`src/rtl/burst_arbiter_if.sv`:
```
// Bundle between the burst arbiter, its requesters and the burst controller.
// Latency: none; wires only.
// Backpressure: none; the arbiter drives grants, and the controller ends a burst with burst_done.
interface burst_arbiter_if #(
    parameter int NUM_REQ = 4,
    parameter int ID_W    = 2
);
    logic [NUM_REQ-1:0]   req;
    logic [4*NUM_REQ-1:0] req_len;
    logic [2*NUM_REQ-1:0] req_mode;
    logic [NUM_REQ-1:0]   gnt;
    logic [NUM_REQ-1:0]   done;
    logic                 start_burst;
    logic [3:0]           burst_length;
    logic [1:0]           burst_mode;
    logic                 burst_done;
    logic [ID_W-1:0]      grant_id;
    logic                 busy;
    logic                 timeout_err;

    // Arbiter side.
    modport master (
        input  req, req_len, req_mode, burst_done,
        output gnt, done, start_burst, burst_length, burst_mode,
               grant_id, busy, timeout_err
    );

    // Requester and controller side.
    modport slave (
        output req, req_len, req_mode, burst_done,
        input  gnt, done, start_burst, burst_length, burst_mode,
               grant_id, busy, timeout_err
    );
endinterface

```
`src/rtl/burst_arbiter.sv`:
```
// Round-robin arbiter that shares one burst controller; optional watchdog via BURST_ARB_TIMEOUT_EN.
// Latency: grant 1 cycle after req is sampled in idle, start_burst 1 cycle later, done 1 cycle after burst_done.
// Backpressure: the grant is held until burst_done (or a watchdog expiry); req is only looked at while idle.
module burst_arbiter #(
    parameter int NUM_REQ  = 4,
    parameter int ID_W     = 2,
    parameter int MAX_WAIT = 255
) (
    input  logic          clk,
    input  logic          rst,
    burst_arbiter_if.master bus
);
    localparam logic [1:0] S_IDLE  = 2'd0;
    localparam logic [1:0] S_ISSUE = 2'd1;
    localparam logic [1:0] S_WAIT  = 2'd2;

    logic [1:0]                 state;
    logic [ID_W-1:0]            rr_ptr;
    logic [NUM_REQ-1:0]         gnt_q;
    logic [NUM_REQ-1:0]         done_q;
    logic                       start_q;
    logic [3:0]                 len_q;
    logic [1:0]                 mode_q;
    logic [ID_W-1:0]            gid_q;
    logic                       busy_q;

    logic [NUM_REQ-1:0][3:0]    len_arr;
    logic [NUM_REQ-1:0][1:0]    mode_arr;
    logic                       win_vld;
    logic [ID_W-1:0]            win_id;
    logic [ID_W-1:0]            idx_w;
    int                         idx;

    assign len_arr  = bus.req_len;
    assign mode_arr = bus.req_mode;

    // Winner is the first pending request after the last owner, wrapping at NUM_REQ.
    always_comb begin
        win_vld = 1'b0;
        win_id  = rr_ptr;
        idx     = 0;
        idx_w   = '0;
        for (int k = 1; k <= NUM_REQ; k++) begin
            idx = int'(rr_ptr) + k;
            if (idx >= NUM_REQ) idx = idx - NUM_REQ;
            idx_w = ID_W'(idx);
            if (!win_vld && bus.req[idx_w]) begin
                win_vld = 1'b1;
                win_id  = idx_w;
            end
        end
    end

`ifdef BURST_ARB_TIMEOUT_EN
    logic [7:0] wait_cnt;
    logic       terr_q;
`endif

    // Arbitration state machine; every output is a register.
    always_ff @(posedge clk) begin
        if (rst) begin
            state   <= S_IDLE;
            rr_ptr  <= ID_W'(NUM_REQ - 1);
            gnt_q   <= '0;
            done_q  <= '0;
            start_q <= 1'b0;
            len_q   <= '0;
            mode_q  <= '0;
            gid_q   <= ID_W'(NUM_REQ - 1);
            busy_q  <= 1'b0;
`ifdef BURST_ARB_TIMEOUT_EN
            wait_cnt <= '0;
            terr_q   <= 1'b0;
`endif
        end else begin
            start_q <= 1'b0;
            done_q  <= '0;
            case (state)
                S_IDLE: begin
                    if (win_vld) begin
                        gnt_q  <= NUM_REQ'(1) << win_id;
                        gid_q  <= win_id;
                        rr_ptr <= win_id;
                        len_q  <= len_arr[win_id];
                        mode_q <= mode_arr[win_id];
                        busy_q <= 1'b1;
                        state  <= S_ISSUE;
                    end
                end
                S_ISSUE: begin
                    start_q <= 1'b1;
                    state   <= S_WAIT;
`ifdef BURST_ARB_TIMEOUT_EN
                    wait_cnt <= '0;
`endif
                end
                S_WAIT: begin
                    if (bus.burst_done) begin
                        gnt_q  <= '0;
                        done_q <= NUM_REQ'(1) << gid_q;
                        busy_q <= 1'b0;
                        state  <= S_IDLE;
                    end
`ifdef BURST_ARB_TIMEOUT_EN
                    else if (wait_cnt == 8'(MAX_WAIT - 1)) begin
                        // Controller never answered: release the owner and flag it.
                        gnt_q  <= '0;
                        done_q <= NUM_REQ'(1) << gid_q;
                        busy_q <= 1'b0;
                        terr_q <= 1'b1;
                        state  <= S_IDLE;
                    end else begin
                        wait_cnt <= wait_cnt + 8'd1;
                    end
`endif
                end
                default: begin
                    gnt_q  <= '0;
                    busy_q <= 1'b0;
                    state  <= S_IDLE;
                end
            endcase
        end
    end

    assign bus.gnt          = gnt_q;
    assign bus.done         = done_q;
    assign bus.start_burst  = start_q;
    assign bus.burst_length = len_q;
    assign bus.burst_mode   = mode_q;
    assign bus.grant_id     = gid_q;
    assign bus.busy         = busy_q;
`ifdef BURST_ARB_TIMEOUT_EN
    assign bus.timeout_err  = terr_q;
`else
    assign bus.timeout_err  = 1'b0;
`endif
endmodule
```
`src/flat_wrapper.sv`:
```
// flat-port wrapper written by rule: the top's interface ports become plain ports
module burst_arbiter_flat 
#(
    parameter int NUM_REQ  = 4,
    parameter int ID_W     = 2,
    parameter int MAX_WAIT = 255
)
  (clk, rst, bus_req, bus_req_len, bus_req_mode, bus_burst_done, bus_gnt, bus_done, bus_start_burst, bus_burst_length, bus_burst_mode, bus_grant_id, bus_busy, bus_timeout_err);
  burst_arbiter_if #(.NUM_REQ(NUM_REQ), .ID_W(ID_W)) bus_i ();
  input  logic clk;
  input  logic rst;
  input wire logic [$bits(bus_i.req)-1:0] bus_req;
  input wire logic [$bits(bus_i.req_len)-1:0] bus_req_len;
  input wire logic [$bits(bus_i.req_mode)-1:0] bus_req_mode;
  input wire logic [$bits(bus_i.burst_done)-1:0] bus_burst_done;
  output wire logic [$bits(bus_i.gnt)-1:0] bus_gnt;
  output wire logic [$bits(bus_i.done)-1:0] bus_done;
  output wire logic [$bits(bus_i.start_burst)-1:0] bus_start_burst;
  output wire logic [$bits(bus_i.burst_length)-1:0] bus_burst_length;
  output wire logic [$bits(bus_i.burst_mode)-1:0] bus_burst_mode;
  output wire logic [$bits(bus_i.grant_id)-1:0] bus_grant_id;
  output wire logic [$bits(bus_i.busy)-1:0] bus_busy;
  output wire logic [$bits(bus_i.timeout_err)-1:0] bus_timeout_err;
  assign bus_i.req = bus_req;
  assign bus_i.req_len = bus_req_len;
  assign bus_i.req_mode = bus_req_mode;
  assign bus_i.burst_done = bus_burst_done;
  assign bus_gnt = bus_i.gnt;
  assign bus_done = bus_i.done;
  assign bus_start_burst = bus_i.start_burst;
  assign bus_burst_length = bus_i.burst_length;
  assign bus_burst_mode = bus_i.burst_mode;
  assign bus_grant_id = bus_i.grant_id;
  assign bus_busy = bus_i.busy;
  assign bus_timeout_err = bus_i.timeout_err;
  burst_arbiter #(.NUM_REQ(NUM_REQ), .ID_W(ID_W), .MAX_WAIT(MAX_WAIT)) u_core (.clk(clk), .rst(rst), .bus(bus_i));
endmodule
```
`config.mk`:
```
export PLATFORM = asap7
export DESIGN_NAME = burst_arbiter_flat
export DESIGN_NICKNAME = d
export VERILOG_FILES = /design/src/rtl/burst_arbiter_if.sv /design/src/rtl/burst_arbiter.sv /design/src/flat_wrapper.sv
export SDC_FILE = /design/constraint.sdc
export NUM_CORES = 1
export LEC_CHECK = 0
export ABC_CLOCK_PERIOD_IN_PS = 310
export BUFFER_PORTS_ARGS = -buffer_cell BUFx2_ASAP7_75t_R
export CORE_ASPECT_RATIO = 1.2
export CORE_UTILIZATION = 53
export CORNER = BC
export CTS_CLUSTER_DIAMETER = 50
export DETAILED_ROUTE_END_ITERATION = 10
export PLACE_DENSITY = 0.94
export SYNTH_ARGS = -nofsm -noshare
export SYNTH_HDL_FRONTEND = slang
export SYNTH_SLANG_ARGS = --single-unit
```
`constraint.sdc`:
```
# times in ps, capacitances in fF
create_clock -name clk -period 310 [get_ports clk]
set_input_delay 46.5 -clock clk [delete_from_list [all_inputs] [get_ports clk]]
set_output_delay 46.5 -clock clk [all_outputs]
set_load 1 [all_outputs]
```
`asap7_excerpts/config.mk`:
```
# From asap7/config.mk (excerpt)
# A value set with ?= is a default, which the design's own settings replace.
export DONT_USE_CELLS          = *x1p*_ASAP7* *xp*_ASAP7*
export DONT_USE_CELLS          += SDF* ICG*
export MIN_ROUTING_LAYER       ?= M2
export MIN_CLK_ROUTING_LAYER   ?= M4
export MAX_ROUTING_LAYER       ?= M7
```
`asap7_excerpts/tech.lef`:
```
# From asap7/lef/asap7_tech_1x_201209.lef (excerpt)
LAYER M2
  TYPE ROUTING ;
  DIRECTION HORIZONTAL ;
  WIDTH 0.018 ;
  PITCH 0.045 0.036 ;
END M2
LAYER M3
  TYPE ROUTING ;
  DIRECTION VERTICAL ;
  PITCH 0.036 ;
  WIDTH 0.018 ;
END M3
LAYER M4
  TYPE ROUTING ;
  DIRECTION HORIZONTAL ;
  PITCH 0.048 ;
  WIDTH 0.024 ;
END M4
LAYER M5
  TYPE ROUTING ;
  DIRECTION VERTICAL ;
  PITCH 0.048 ;
  WIDTH 0.024 ;
END M5
LAYER M6
  TYPE ROUTING ;
  DIRECTION HORIZONTAL ;
  PITCH 0.064 ;
  WIDTH 0.032 ;
END M6
LAYER M7
  TYPE ROUTING ;
  DIRECTION VERTICAL ;
  PITCH 0.064 ;
  WIDTH 0.032 ;
  TYPE ROUTING ;
  DIRECTION VERTICAL ;
END M7
# From asap7/lef/asap7sc7p5t_28_R_1x_220121a.lef (excerpt)
SITE asap7sc7p5t
  CLASS CORE ;
  SIZE 0.054 BY 0.270 ;
END asap7sc7p5t
```
`asap7_excerpts/setRC.tcl`:
```
# From asap7/setRC.tcl (excerpt)
# kohm/um and fF/um, for estimates until the routed wires are extracted.
set_layer_rc -layer M2 -resistance 4.62311E-02 -capacitance 1.84542E-01
set_layer_rc -layer M3 -resistance 3.63251E-02 -capacitance 1.53955E-01
set_layer_rc -layer M4 -resistance 2.03083E-02 -capacitance 1.89434E-01
set_layer_rc -layer M5 -resistance 1.93005E-02 -capacitance 1.71593E-01
set_layer_rc -layer M6 -resistance 1.18619E-02 -capacitance 1.76146E-01
set_layer_rc -layer M7 -resistance 1.25311E-02 -capacitance 1.47030E-01
set_wire_rc -signal -resistance 3.23151E-02 -capacitance 1.73323E-01
set_wire_rc -clock -resistance 5.13971E-02 -capacitance 1.44549E-01
```
`asap7_excerpts/cells.lib`:
```
/* An excerpt, not the whole library; the values are those that the flow read. It holds, for a
   selection of cell families, the type with the most total area after synthesis of the first run.
   It also covers part of the worst setup path after layout of the first run. Delay tables are given
   for some arcs of that path, cut to the rows and columns near its slews and loads. The other
   tables are samples, cut to their first index points. Units and nominal conditions, the same in
   each file, are given once. Everything else is left out. */
/* asap7/lib/NLDM/asap7sc7p5t_AO_RVT_FF_nldm_211120.lib.gz */
library (asap7sc7p5t_AO_RVT_FF_nldm_211120) {
  delay_model : table_lookup;
  capacitive_load_unit (1,ff);
  leakage_power_unit : "1pW";
  time_unit : "1ps";
  voltage_unit : "1V";
  nom_temperature : 0;
  nom_voltage : 0.77;
  operating_conditions (PVT_0P77V_0C) {
    process : 1;
    temperature : 0;
    voltage : 0.77;
  }
  cell (AO21x1_ASAP7_75t_R) {
    area : 0.08748;
    leakage_power () {
      value : 82.0151;
    }
    pin (Y) {
      direction : output;
      function : "(A1 * A2) + (B)";
    }
    pin (A1) {
      direction : input;
      capacitance : 0.620008;
    }
    pin (A2) {
      direction : input;
      capacitance : 0.634173;
    }
    pin (B) {
      direction : input;
      capacitance : 0.634463;
    }
  }
}
/* asap7/lib/NLDM/asap7sc7p5t_INVBUF_RVT_FF_nldm_220122.lib.gz */
library (asap7sc7p5t_INVBUF_RVT_FF_nldm_211120) {
  cell (INVx1_ASAP7_75t_R) {
    area : 0.04374;
    leakage_power () {
      value : 32.6162;
    }
    pin (Y) {
      direction : output;
      function : "!A";
    }
    pin (A) {
      direction : input;
      capacitance : 0.683716;
    }
  }
}
/* asap7/lib/NLDM/asap7sc7p5t_OA_RVT_FF_nldm_211120.lib.gz */
library (asap7sc7p5t_OA_RVT_FF_nldm_211120) {
  lu_table_template (delay_template_7x7_x1) {
    variable_1 : input_net_transition;
    variable_2 : total_output_net_capacitance;
  }
  cell (OA21x2_ASAP7_75t_R) {
    area : 0.10206;
    pin (Y) {
      direction : output;
      function : "(A1 * B) + (A2 * B)";
      timing () {
        related_pin : "A2";
        timing_sense : positive_unate;
        timing_type : combinational;
        cell_fall (delay_template_7x7_x1) {
          index_1 ("5, 10, 20");
          index_2 ("5.76, 11.52");
          values ( \
            "23.4994, 30.7403", \
            "24.8418, 32.0861", \
            "27.8441, 35.063" \
          );
        }
      }
    }
    pin (A1) {
      direction : input;
      capacitance : 0.618357;
    }
    pin (A2) {
      direction : input;
      capacitance : 0.64849;
    }
    pin (B) {
      direction : input;
      capacitance : 0.636321;
    }
  }
}
/* asap7/lib/NLDM/asap7sc7p5t_SIMPLE_RVT_FF_nldm_211120.lib.gz */
library (asap7sc7p5t_SIMPLE_RVT_FF_nldm_250407) {
  lu_table_template (delay_template_7x7) {
    variable_1 : input_net_transition;
    variable_2 : total_output_net_capacitance;
  }
  power_lut_template (power_template_7x7) {
    variable_1 : input_transition_time;
    variable_2 : total_output_net_capacitance;
  }
  cell (AND2x2_ASAP7_75t_R) {
    area : 0.08748;
    cell_leakage_power : 91.3895;
    leakage_power () {
      value : 91.3895;
    }
    pin (Y) {
      direction : output;
      function : "(A * B)";
      timing () {
        related_pin : "B";
        timing_sense : positive_unate;
        timing_type : combinational;
        cell_fall (delay_template_7x7) {
          index_1 ("10, 20, 40, 80");
          index_2 ("1.44, 2.88");
          values ( \
            "15.5715, 17.8149", \
            "18.7696, 20.9977", \
            "23.5796, 25.9486", \
            "30.38, 32.9329" \
          );
        }
      }
      internal_power () {
        related_pin : "B";
        rise_power (power_template_7x7) {
          index_1 ("5, 10, 20");
          index_2 ("1.44, 2.88");
          values ( \
            "0.577474, 0.596758", \
            "0.568742, 0.585598", \
            "0.557753, 0.568179" \
          );
        }
      }
    }
    pin (A) {
      direction : input;
      capacitance : 0.565527;
    }
    pin (B) {
      direction : input;
      capacitance : 0.577011;
    }
  }
  cell (NAND2x2_ASAP7_75t_R) {
    area : 0.1458;
    pin (Y) {
      direction : output;
      function : "(!A) + (!B)";
      timing () {
        related_pin : "A";
        timing_sense : negative_unate;
        timing_type : combinational;
        cell_fall (delay_template_7x7) {
          index_1 ("40, 80");
          index_2 ("1.44, 2.88");
          values ( \
            "8.84472, 11.3247", \
            "9.82737, 13.1816" \
          );
        }
      }
    }
    pin (A) {
      direction : input;
      capacitance : 2.09909;
    }
    pin (B) {
      direction : input;
      capacitance : 2.22176;
    }
  }
}
/* asap7/lib/NLDM/asap7sc7p5t_SEQ_RVT_FF_nldm_220123.lib */
library (asap7sc7p5t_SEQ_RVT_FF_nldm_220123) {
  lu_table_template (delay_template_7x7) {
    variable_1 : input_net_transition;
    variable_2 : total_output_net_capacitance;
  }
  power_lut_template (passive_power_template_7x1) {
    variable_1 : input_transition_time;
  }
  cell (DFFHQNx1_ASAP7_75t_R) {
    area : 0.2916;
    leakage_power () {
      value : 150.698;
    }
    pin (QN) {
      direction : output;
      function : "IQN";
      timing () {
        related_pin : "CLK";
        timing_sense : non_unate;
        timing_type : rising_edge;
        cell_rise (delay_template_7x7) {
          index_1 ("10, 20, 40");
          index_2 ("2.88, 5.76, 11.52");
          values ( \
            "44.0722, 53.2093, 69.1807", \
            "46.6707, 55.7888, 71.7458", \
            "50.3807, 59.4977, 75.4545" \
          );
        }
      }
    }
    pin (CLK) {
      direction : input;
      capacitance : 0.52201;
      internal_power () {
        when : "(!D * !QN)";
        fall_power (passive_power_template_7x1) {
          index_1 ("5, 10");
          values ( \
            "0.729938, 0.724046" \
          );
        }
      }
    }
    pin (D) {
      direction : input;
      capacitance : 0.62135;
    }
    ff (IQN,IQNN) {
      clocked_on : "CLK";
      next_state : "!D";
    }
  }
}
```
# Cells and area after synthesis of the first run, for the excerpt's cell types
# synth_cell_usage
cell	n	total_area_um2
DFFHQNx1	20	5.832
AND2x2	21	1.837
INVx1	26	1.137
AO21x1	12	1.050
OA21x2	5	0.510
NAND2x2	1	0.146
types not in the excerpt (22)	56	6.153
all cells	141	16.665

# Worst setup path after layout of the first run, arc by arc
# With extracted wires. A load is pins plus wire; the timer also models wire resistance, so a delay can differ from the table's value at that load.
# layout_path_start
path_kind	register -> register
launch_clock_arrival_ps	34.7
# layout_path_arcs
cell	arc	edge_in_out	wire_delay_in_ps	in_slew_ps	output_load_fF	arc_delay_ps
DFFHQNx1	CLK->QN	rise->rise	0.0	26.0	8.38	63.9
NAND2x2	A->Y	rise->fall	0.6	58.9	1.30	9.0
OA211x2	B->Y	fall->fall	0.1	11.8	3.09	30.8
OA21x2	A2->Y	fall->fall	0.2	15.6	10.12	31.0
AND2x2	B->Y	fall->fall	2.0	32.7	0.75	20.7
AO21x1	B->Y	fall->fall	0.1	6.3	0.92	15.8
AO222x2	B1->Y	fall->fall	0.1	9.1	0.84	29.1
# layout_path_end
t_arrival_ps	238.2
required_ps	344.5
path_slack_ps	106.3

==> flow_summary.toml, run 1 <==
[run_status]
status = "complete, no violations"

[timing]
drv_slew = 0
whs_ps = 31.6
final.setup.tns_ps = 0
max_slew_margin_pct = 79.2
fmaxAchievable_mhz = 4910
setup_ws_ps = 106
setup_violations = 0
worst_slew_pin_slew_ps = 66.5
finalCritPeriodShare_pct = 65.7
skew_ps = 2.87
finalHoldViolCount = 0
fin_crit_ps = 204
rsz0062_at_grt = "false"

[routing]
drt-vias-per-instance = 5.99
drc_errors = 0
wl_per_cell_um = 1.46
wl_um = 334
drt-pass1-iter-count = 4
via_count = 1371
ant_nets = 0
drt_iter0_drc = 47

[clock_tree]
cts.sinks = 20
cts_resized = 0
max-clock-path-buffers = 2
tritoncts = "built"
cts_made_buffers = 3
ctsHoldBuffers = 0
clk_latency_ps = 35
cts_root_buffer = "BUFx2"
cts.clk_slew.worst_paths_ps = 26
h-tree-depth = 1
cts_setup_buffers = 0

[global_route]
grt_util_m4_pct = 2.31
grt_max_degree = 13
grt_pass1_wl_um = 571
use_m3_pct = 16.2
top_usage_layer = "M3"
grt_usage_pct = 7.53
grt_overflow = 0
grt_pass1_vias = 1416
gr-usage-m2_pct = 13.9

[finish]
fin_util_pct = 69.5
final_cell_area_um2 = 21.0
syn_to_final_growth_pct = 25.7
n_antenna_cell = 0
layout.cells.non_filler = 229
final_nets = 217
drive_gt1_share_pct = 47.6

[worst_setup_path]
crit_chain = "NAND2x2, OA211x2, OA21x2, AND2x2, AO21x1, AO222x2"
required_ps = 344
cp-end-kind = "flip-flop"
crit_fanout = 10
cpPeakStageDelay_ps = 64
worstSetupStartpointType = "flip-flop"
cpLargestDelayFamily = "compound AO/OA/AOI/OAI gates"
crit_arrival_ps = 238
critical_path_class = "reg2reg"
slowest_stage = "DFFHQNx1"
path_buf_inv = 0

[synthesis]
ys_warn_count = 1
synthArstFlopShare_pct = 0
ys_seq_area_share_pct = 35.0
yosys.area.top_type_share_pct = 35.0
synth_nets = 172
syn_inst = 141
synth_ff_type = "DFFHQNx1"
yosysMostFrequentCell = "INVx1"
avgSynthCellArea_um2 = 0.118
synth_top_cell_by_area = "DFFHQNx1"
yosysUniqueCellTypes = 28
synth_area_um2 = 16.7
synth_commonest_cells = "INVx1, AND2x2, DFFHQNx1"
synth.area.top_cells = "DFFHQNx1, AND2x2, INVx1"
ys_ff_latch = 20

[place]
dpl_worst_slack_ps = 99.8
place.gp.congestion = 0.466
dpl-instance-area_um2 = 20.7
placed_cells = 225
io_buffer_count = 48
dp_hpwl_um = 285

[power_and_ir_drop]
p_leak_nw = 12.5
total_power_uw = 292
peakVddDrop_uv = 6950
power_per_cell_area_nw_per_um2 = 13900

[floorplanning]
core_um2 = 30.2
die_y_um = 8.14
num_io_pins = 50
core.rowCount = 22
start_util_pct = 55.3
die_w_um = 7.12
die-area_um2 = 58.0

[hold_path]
min_path_type = "in2reg"

[flow_run]
maxCapViolCount = 0
[where the power goes]
group	switching, mW	total, mW	internal [mW]
Clock	0.0313	0.0463	0.0150
Sequential	0.0113	0.128	0.116
Combinational	0.0549	0.118	0.0629
[placed cells by master, fill, tap and decap left out, types with 3 or more instances in the layout]
cell type	count
AND2x2	21
AND2x4	3
AND3x1	7
AO21x1	12
AO221x1	3
AO32x1	5
BUFx2	51
DFFHQNx1	20
INVx1	26
NAND2x1	5
NOR2x1	4
OA211x2	3
OA21x2	5
OR3x1	4
[worst register-to-register path: stages, from the launching register on]
cell and delay (ps):
DFFHQNx1 64, NAND2x2 10, OA211x2 31, OA21x2 31, AND2x2 23, AO21x1 16
AO222x2 29
[cells by family (layout without fill, tap and decap cells)]
group / after synthesis / in the layout / share of synthesized area (%)
and+or+nand+nor: 50 / 50 / 28.3
AOI/OAI and AO/OA: 36 / 36 / 24.8
buffers and inverters: 34 / 78 / 11.5
DFF: 20 / 20 / 35.0
other: 1 / 1 / 0.262
[sequential cells by signal, indices dropped and copies added, names as in the netlist]
name and count:
u_core.bus.burst_length 4, u_core.bus.burst_mode 2, u_core.bus.busy 1, u_core.bus.done 4
u_core.bus.gnt 4, u_core.bus.start_burst 1, u_core.rr_ptr 2, u_core.state 2
[final cells by class]
class	count	area [µm²]
Clock buffer	3	0.219
Clock inverter	1	0.0729
Fill cell	184	9.20
Inverter	26	1.14
Multi-Input combinational cell	86	8.86
Sequential cell	20	5.83
Tap cell	44	1.28
Tie cell	1	0.0437
Timing Repair Buffer	48	3.50
[path summary, 6_finish.rpt]
path | startpoint | cells past startpoint | slack [ps] | end
setup / recovery | u_core.rr_ptr[0]$_SDFFE_PP1P_ | 6 | 106 | u_core.bus.burst_length[2]$_SDFFE_PP0P_
hold reg to reg | u_core.bus.gnt[1]$_SDFFE_PP0P_ | 2 | 50 | u_core.bus.gnt[1]$_SDFFE_PP0P_
hold / removal | rst | 2 | 32 | u_core.rr_ptr[0]$_SDFFE_PP1P_
setup reg to reg | u_core.rr_ptr[0]$_SDFFE_PP1P_ | 6 | 106 | u_core.bus.burst_length[2]$_SDFFE_PP0P_
[routing by layer]
metal	vias up	routed length, µm
M7	-	0
M6	0	0
M5	0	24
M4	32	27
M3	91	171
M2	690	110
M1	558	-
(Power assumes the default switching activity.)
==> run 2: changes to the inputs <==
Settings changed: ABC_CLOCK_PERIOD_IN_PS 310 to 210, CORE_UTILIZATION 53 to 50, PLACE_DENSITY 0.94 to 0.9.
Clock period 310 ps to 210 ps, I/O delays scaled along.
==> run 2 against run 1 <==
Compared with the run above:
- global-route usage increased by 0.17 points
- clock power increased by 51%
- critical endpoint is now u_core.bus.burst_length[1]$_SDFFE_PP0P_
- routed wire length increased by 8.4%
- die area increased by 4.4%
- flip-flop and latch count unchanged
- cell count increased by 2.6%
- via count increased by 1.6%
- register-to-register slack got worse by 90 ps
- critical path depth unchanged
- combinational power increased by 57%
==> flow_summary.toml, run 2 (synthesized netlist as in run 1, its figures left out) <==
[worst_setup_path]
worstSetupStartpointType = "flip-flop"
r2r_setup_slack_ps = 16
cp-end-kind = "flip-flop"
path_common_cell = "OA211x2"
crit_end = "u_core.bus.burst_length[1]$_SDFFE_PP0P_"
r2r_end = "u_core.bus.burst_length[1]$_SDFFE_PP0P_"
r2r_cells = 6
crit_fanout = 10
required_ps = 247
r2r-start = "u_core.rr_ptr[0]$_SDFFE_PP1P_"
crit_chain = "NAND2x2, OA211x2, OA21x2, AND2x4, OR3x1, OA211x2"
crit_arrival_ps = 231
critical_path_class = "reg2reg"
critical_path.startpoint = "u_core.rr_ptr[0]$_SDFFE_PP1P_"
cpPeakStageDelay_ps = 58
slowest_stage = "DFFHQNx1"

[finish]
n_antenna_cell = 0
syn_to_final_growth_pct = 28.2
fill_cells = 203
layout.cells.non_filler = 235
final_cell_area_um2 = 21.4
register_area_um2 = 5.83
multi_input_area_um2 = 8.86
layout_common_cells = "BUFx2, INVx1, AND2x2"
final_common_cell = "BUFx2"
final_nets = 221
drive_gt1_share_pct = 48.7

[floorplanning]
core.rowCount = 23
die-area_um2 = 60.5
die_y_um = 8.32
core_um2 = 32.5
num_io_pins = 50
die_w_um = 7.27
start_util_pct = 51.2

[routing]
drt-pass1-iter-count = 6
wl_um = 362
wl_per_cell_um = 1.54
drt_iter0_drc = 70
drt-vias-per-instance = 5.93
via_count = 1393
drc_errors = 0
ant_nets = 0

[power_and_ir_drop]
p_leak_nw = 12.8
total_power_uw = 440
power_per_cell_area_nw_per_um2 = 20600
peakVddDrop_uv = 9980

[clock_tree]
clk_latency_ps = 35
cts_root_buffer = "BUFx2"
tritoncts = "built"
max-clock-path-buffers = 2
cts_setup_buffers = 0
h-tree-depth = 1
cts_made_buffers = 3
ctsHoldBuffers = 0
cts_resized = 0
cts.sinks = 20
cts.clk_slew.worst_paths_ps = 27

[global_route]
grt_overflow = 0
grt_pass1_wl_um = 591
grt_pass1_vias = 1464
grt_usage_pct = 7.70
grt_max_degree = 13

[run_status]
status = "complete, no violations"

[timing]
fmaxAchievable_mhz = 5160
rsz0062_at_grt = "false"
worst_slew_pin_slew_ps = 58.6
setup_ws_ps = 16.4
skew_ps = 2.82
drv_slew = 0
fin_crit_ps = 194
setup_violations = 0
max_slew_margin_pct = 81.7
final.setup.tns_ps = 0
finalHoldViolCount = 0
finalCritPeriodShare_pct = 92.2

[place]
io_buffer_count = 48
dpl-instance-area_um2 = 21.1
dpl_worst_slack_ps = 11.1
place.gp.congestion = 0.472
dp_hpwl_um = 311
placed_cells = 231

[flow_run]
maxCapViolCount = 0

[hold_path]
min_path_type = "in2reg"
-- run 2: metrics by stage --
step	hold slack [ps]	utilization, %
finish	18.2	65.7
global route	18.1	65.7
CTS	18.3	65.7
detailed placement	48.1	64.8
global placement	47.4	64.8
floorplan	44.5	-
-- run 2: power by group --
group          leakage, nW  internal, mW  switching, mW  total (mW)
registers             3.19         0.172         0.0140       0.186
clock network        0.179        0.0222         0.0476      0.0698
logic                 9.43        0.0983         0.0862       0.185
-- run 2: critical path, delay by kind of cell, from the launching register on --
family	cells	cell delay, ps
flip-flops	1	58
AO/OA/AOI/OAI	3	89
AND/OR/NAND/NOR	3	47
-- run 2: cell type report --
class	instances	share of cell area, %
tie	1	0.205
multi-input combinational	86	41.5
inverter	26	5.32
timing repair buffer	52	18.0
clock buffer	3	1.02
tap	46	6.28
clock inverter	1	0.341
sequential	20	27.3
-- run 2: worst min-delay path by stage --
stage / endpoint / depth (start not counted) / startpoint
final: u_core.rr_ptr[0]$_SDFFE_PP1P_ / 2 / rst
after global routing: u_core.rr_ptr[0]$_SDFFE_PP1P_ / 2 / rst
after global placement: u_core.bus.done[1]$_SDFF_PP0_ / 1 / u_core.rr_ptr[1]$_SDFFE_PP1P_
after CTS: u_core.rr_ptr[0]$_SDFFE_PP1P_ / 2 / rst
after floorplan: u_core.bus.done[1]$_SDFF_PP0_ / 1 / u_core.rr_ptr[1]$_SDFFE_PP1P_
after detailed placement: u_core.bus.done[1]$_SDFF_PP0_ / 1 / u_core.rr_ptr[1]$_SDFFE_PP1P_
-- run 2: layer usage --
metal / wire [µm] / GRT usage [%] / up-vias
M5: 34 / 4.78 / 0
M7: 0 / 0 / -
M3: 188 / 16.9 / 92
M6: 0 / 0 / 0
M4: 36 / 2.06 / 37
M2: 102 / 13.5 / 698
M1: - / - / 566
==> run 3: changes to the inputs <==
Settings changed: MAX_ROUTING_LAYER set to M5.
==> run 3 against run 2 <==
Compared with the run above:
- sequential share of layout area did not move
- global-route usage rose by 2.2 points
- count of clock-buffer cells in the layout did not move
- total power fell by 0.14%
- first-iteration DRC count fell by 23%
- die area did not move
- worst setup slack improved by 1.5 ps
- core utilization did not move
- cell count did not move
- largest power group unchanged
- combinational power barely moved
- clock power rose by 0.9%
==> flow_summary.toml, run 3 (synthesized netlist as in run 1, its figures left out) <==
[run_status]
status = "complete, no violations"

[global_route]
grt_max_degree = 13
grt_usage_pct = 9.86
grt_pass1_wl_um = 600
grt_pass1_vias = 1446
grt_overflow = 0

[worst_setup_path]
cp-end-kind = "flip-flop"
r2r_end = "u_core.bus.burst_mode[0]$_SDFFE_PP0P_"
critical_path_class = "reg2reg"
crit_chain = "NAND2x2, OA211x2, OA21x2, AND2x4, AO21x1, AO222x2"
slowest_stage = "DFFHQNx1"
cpLargestDelayFamily = "compound AO/OA/AOI/OAI gates"
required_ps = 247
path_buf_inv = 0
cpPeakStageDelay_ps = 58
r2r_setup_slack_ps = 18
crit_arrival_ps = 229
crit_fanout = 10
r2r_cells = 6
worstSetupStartpointType = "flip-flop"
r2r-start = "u_core.rr_ptr[0]$_SDFFE_PP1P_"

[timing]
finalHoldViolCount = 0
drv_slew = 0
max_slew_margin_pct = 82.0
finalCritPeriodShare_pct = 91.5
setup_violations = 0
skew_ps = 2.77
final.setup.tns_ps = 0
fmaxAchievable_mhz = 5200
rsz0062_at_grt = "false"
whs_ps = 18.2
fin_crit_ps = 192
worst_slew_pin_slew_ps = 57.7

[clock_tree]
h-tree-depth = 1
cts_root_buffer = "BUFx2"
cts.clk_slew.worst_paths_ps = 27
ctsHoldBuffers = 0
max-clock-path-buffers = 2
tritoncts = "built"
cts_setup_buffers = 0
cts_resized = 0
cts.sinks = 20
cts_made_buffers = 3
clk_latency_ps = 35

[finish]
final_nets = 221
syn_to_final_growth_pct = 28.2
drive_gt1_share_pct = 48.7
layout_common_cells = "BUFx2, INVx1, AND2x2"
n_antenna_cell = 0
final_cell_area_um2 = 21.4
layout.cells.non_filler = 235
fill_cells = 200
final_common_cell = "BUFx2"

[place]
dp_hpwl_um = 304
io_buffer_count = 48
place.gp.congestion = 0.512
dpl-instance-area_um2 = 21.1
placed_cells = 231

[routing]
drc_errors = 0
via_count = 1388
wl_per_cell_um = 1.50
drt_iter0_drc = 54
ant_nets = 0
drt-pass1-iter-count = 4
wl_um = 352
drt-vias-per-instance = 5.91

[floorplanning]
die-area_um2 = 60.5
core.rowCount = 23
die_y_um = 8.32
num_io_pins = 50
core_um2 = 32.5
die_w_um = 7.27
start_util_pct = 51.2

[hold_path]
holdPathStages = 2
min_path_type = "in2reg"
min_to = "u_core.rr_ptr[0]$_SDFFE_PP1P_"
min_from = "rst"

[power_and_ir_drop]
power_per_cell_area_nw_per_um2 = 20600
peakVddDrop_uv = 9090
p_leak_nw = 12.8

[flow_run]
maxCapViolCount = 0
==> run 3: where the power goes <==
| group | internal [mW] | switching [mW] | total [mW] |
|---|---|---|---|
| clock | 0.0223 | 0.0482 | 0.0704 |
| sequential | 0.172 | 0.0139 | 0.186 |
| combinational | 0.0983 | 0.0851 | 0.183 |
| total | 0.292 | 0.147 | 0.439 |
==> run 3: layout make-up <==
| class | instances | area, µm² | share of cell area (%) |
|---|---|---|---|
| clock buffer | 3 | 0.219 | 1.02 |
| clock inverter | 1 | 0.0729 | 0.341 |
| inverter | 26 | 1.14 | 5.32 |
| multi-input combinational | 86 | 8.86 | 41.5 |
| sequential | 20 | 5.83 | 27.3 |
| tap | 46 | 1.34 | 6.28 |
| tie | 1 | 0.0437 | 0.205 |
| timing repair buffer | 52 | 3.85 | 18.0 |
==> run 3: routing by layer <==
metal	part of all wire (%)	routed length [µm]	vias up	GRT usage [%]
M4	8.0	28	41	2.06
M6	0	0	0	-
M7	0	0	-	-
M3	49	174	94	15.5
M1	-	-	566	-
M2	31	109	687	13.9
M5	11	40	0	5.56
==> run 3: worst max path at each step <==
stage                                   from                                       to  slack (ps)  cells after the start
2_1_floorplan  u_core.rr_ptr[0]$_SDFFE_PP1P_  u_core.bus.burst_length[2]$_SDFFE_PP0P_          20                      8
3_3_place_gp   u_core.rr_ptr[0]$_SDFFE_PP1P_    u_core.bus.burst_mode[0]$_SDFFE_PP0P_          17                      6
3_5_place_dp   u_core.rr_ptr[0]$_SDFFE_PP1P_    u_core.bus.burst_mode[0]$_SDFFE_PP0P_          13                      6
4_1_cts        u_core.rr_ptr[0]$_SDFFE_PP1P_    u_core.bus.burst_mode[0]$_SDFFE_PP0P_          19                      6
5_1_grt        u_core.rr_ptr[0]$_SDFFE_PP1P_    u_core.bus.burst_mode[0]$_SDFFE_PP0P_          13                      6
6_report       u_core.rr_ptr[0]$_SDFFE_PP1P_    u_core.bus.burst_mode[0]$_SDFFE_PP0P_          18                      6
==> run 3: through the flow <==
stage	setup slack [ps]	util, %	total power [mW]
2_1_floorplan	20.0	-	0.336
3_3_place_gp	17.1	64.8	0.371
3_5_place_dp	12.6	64.8	0.375
4_1_cts	18.9	65.7	0.440
5_1_grt	13.2	65.7	0.454
6_report	17.8	65.7	0.439
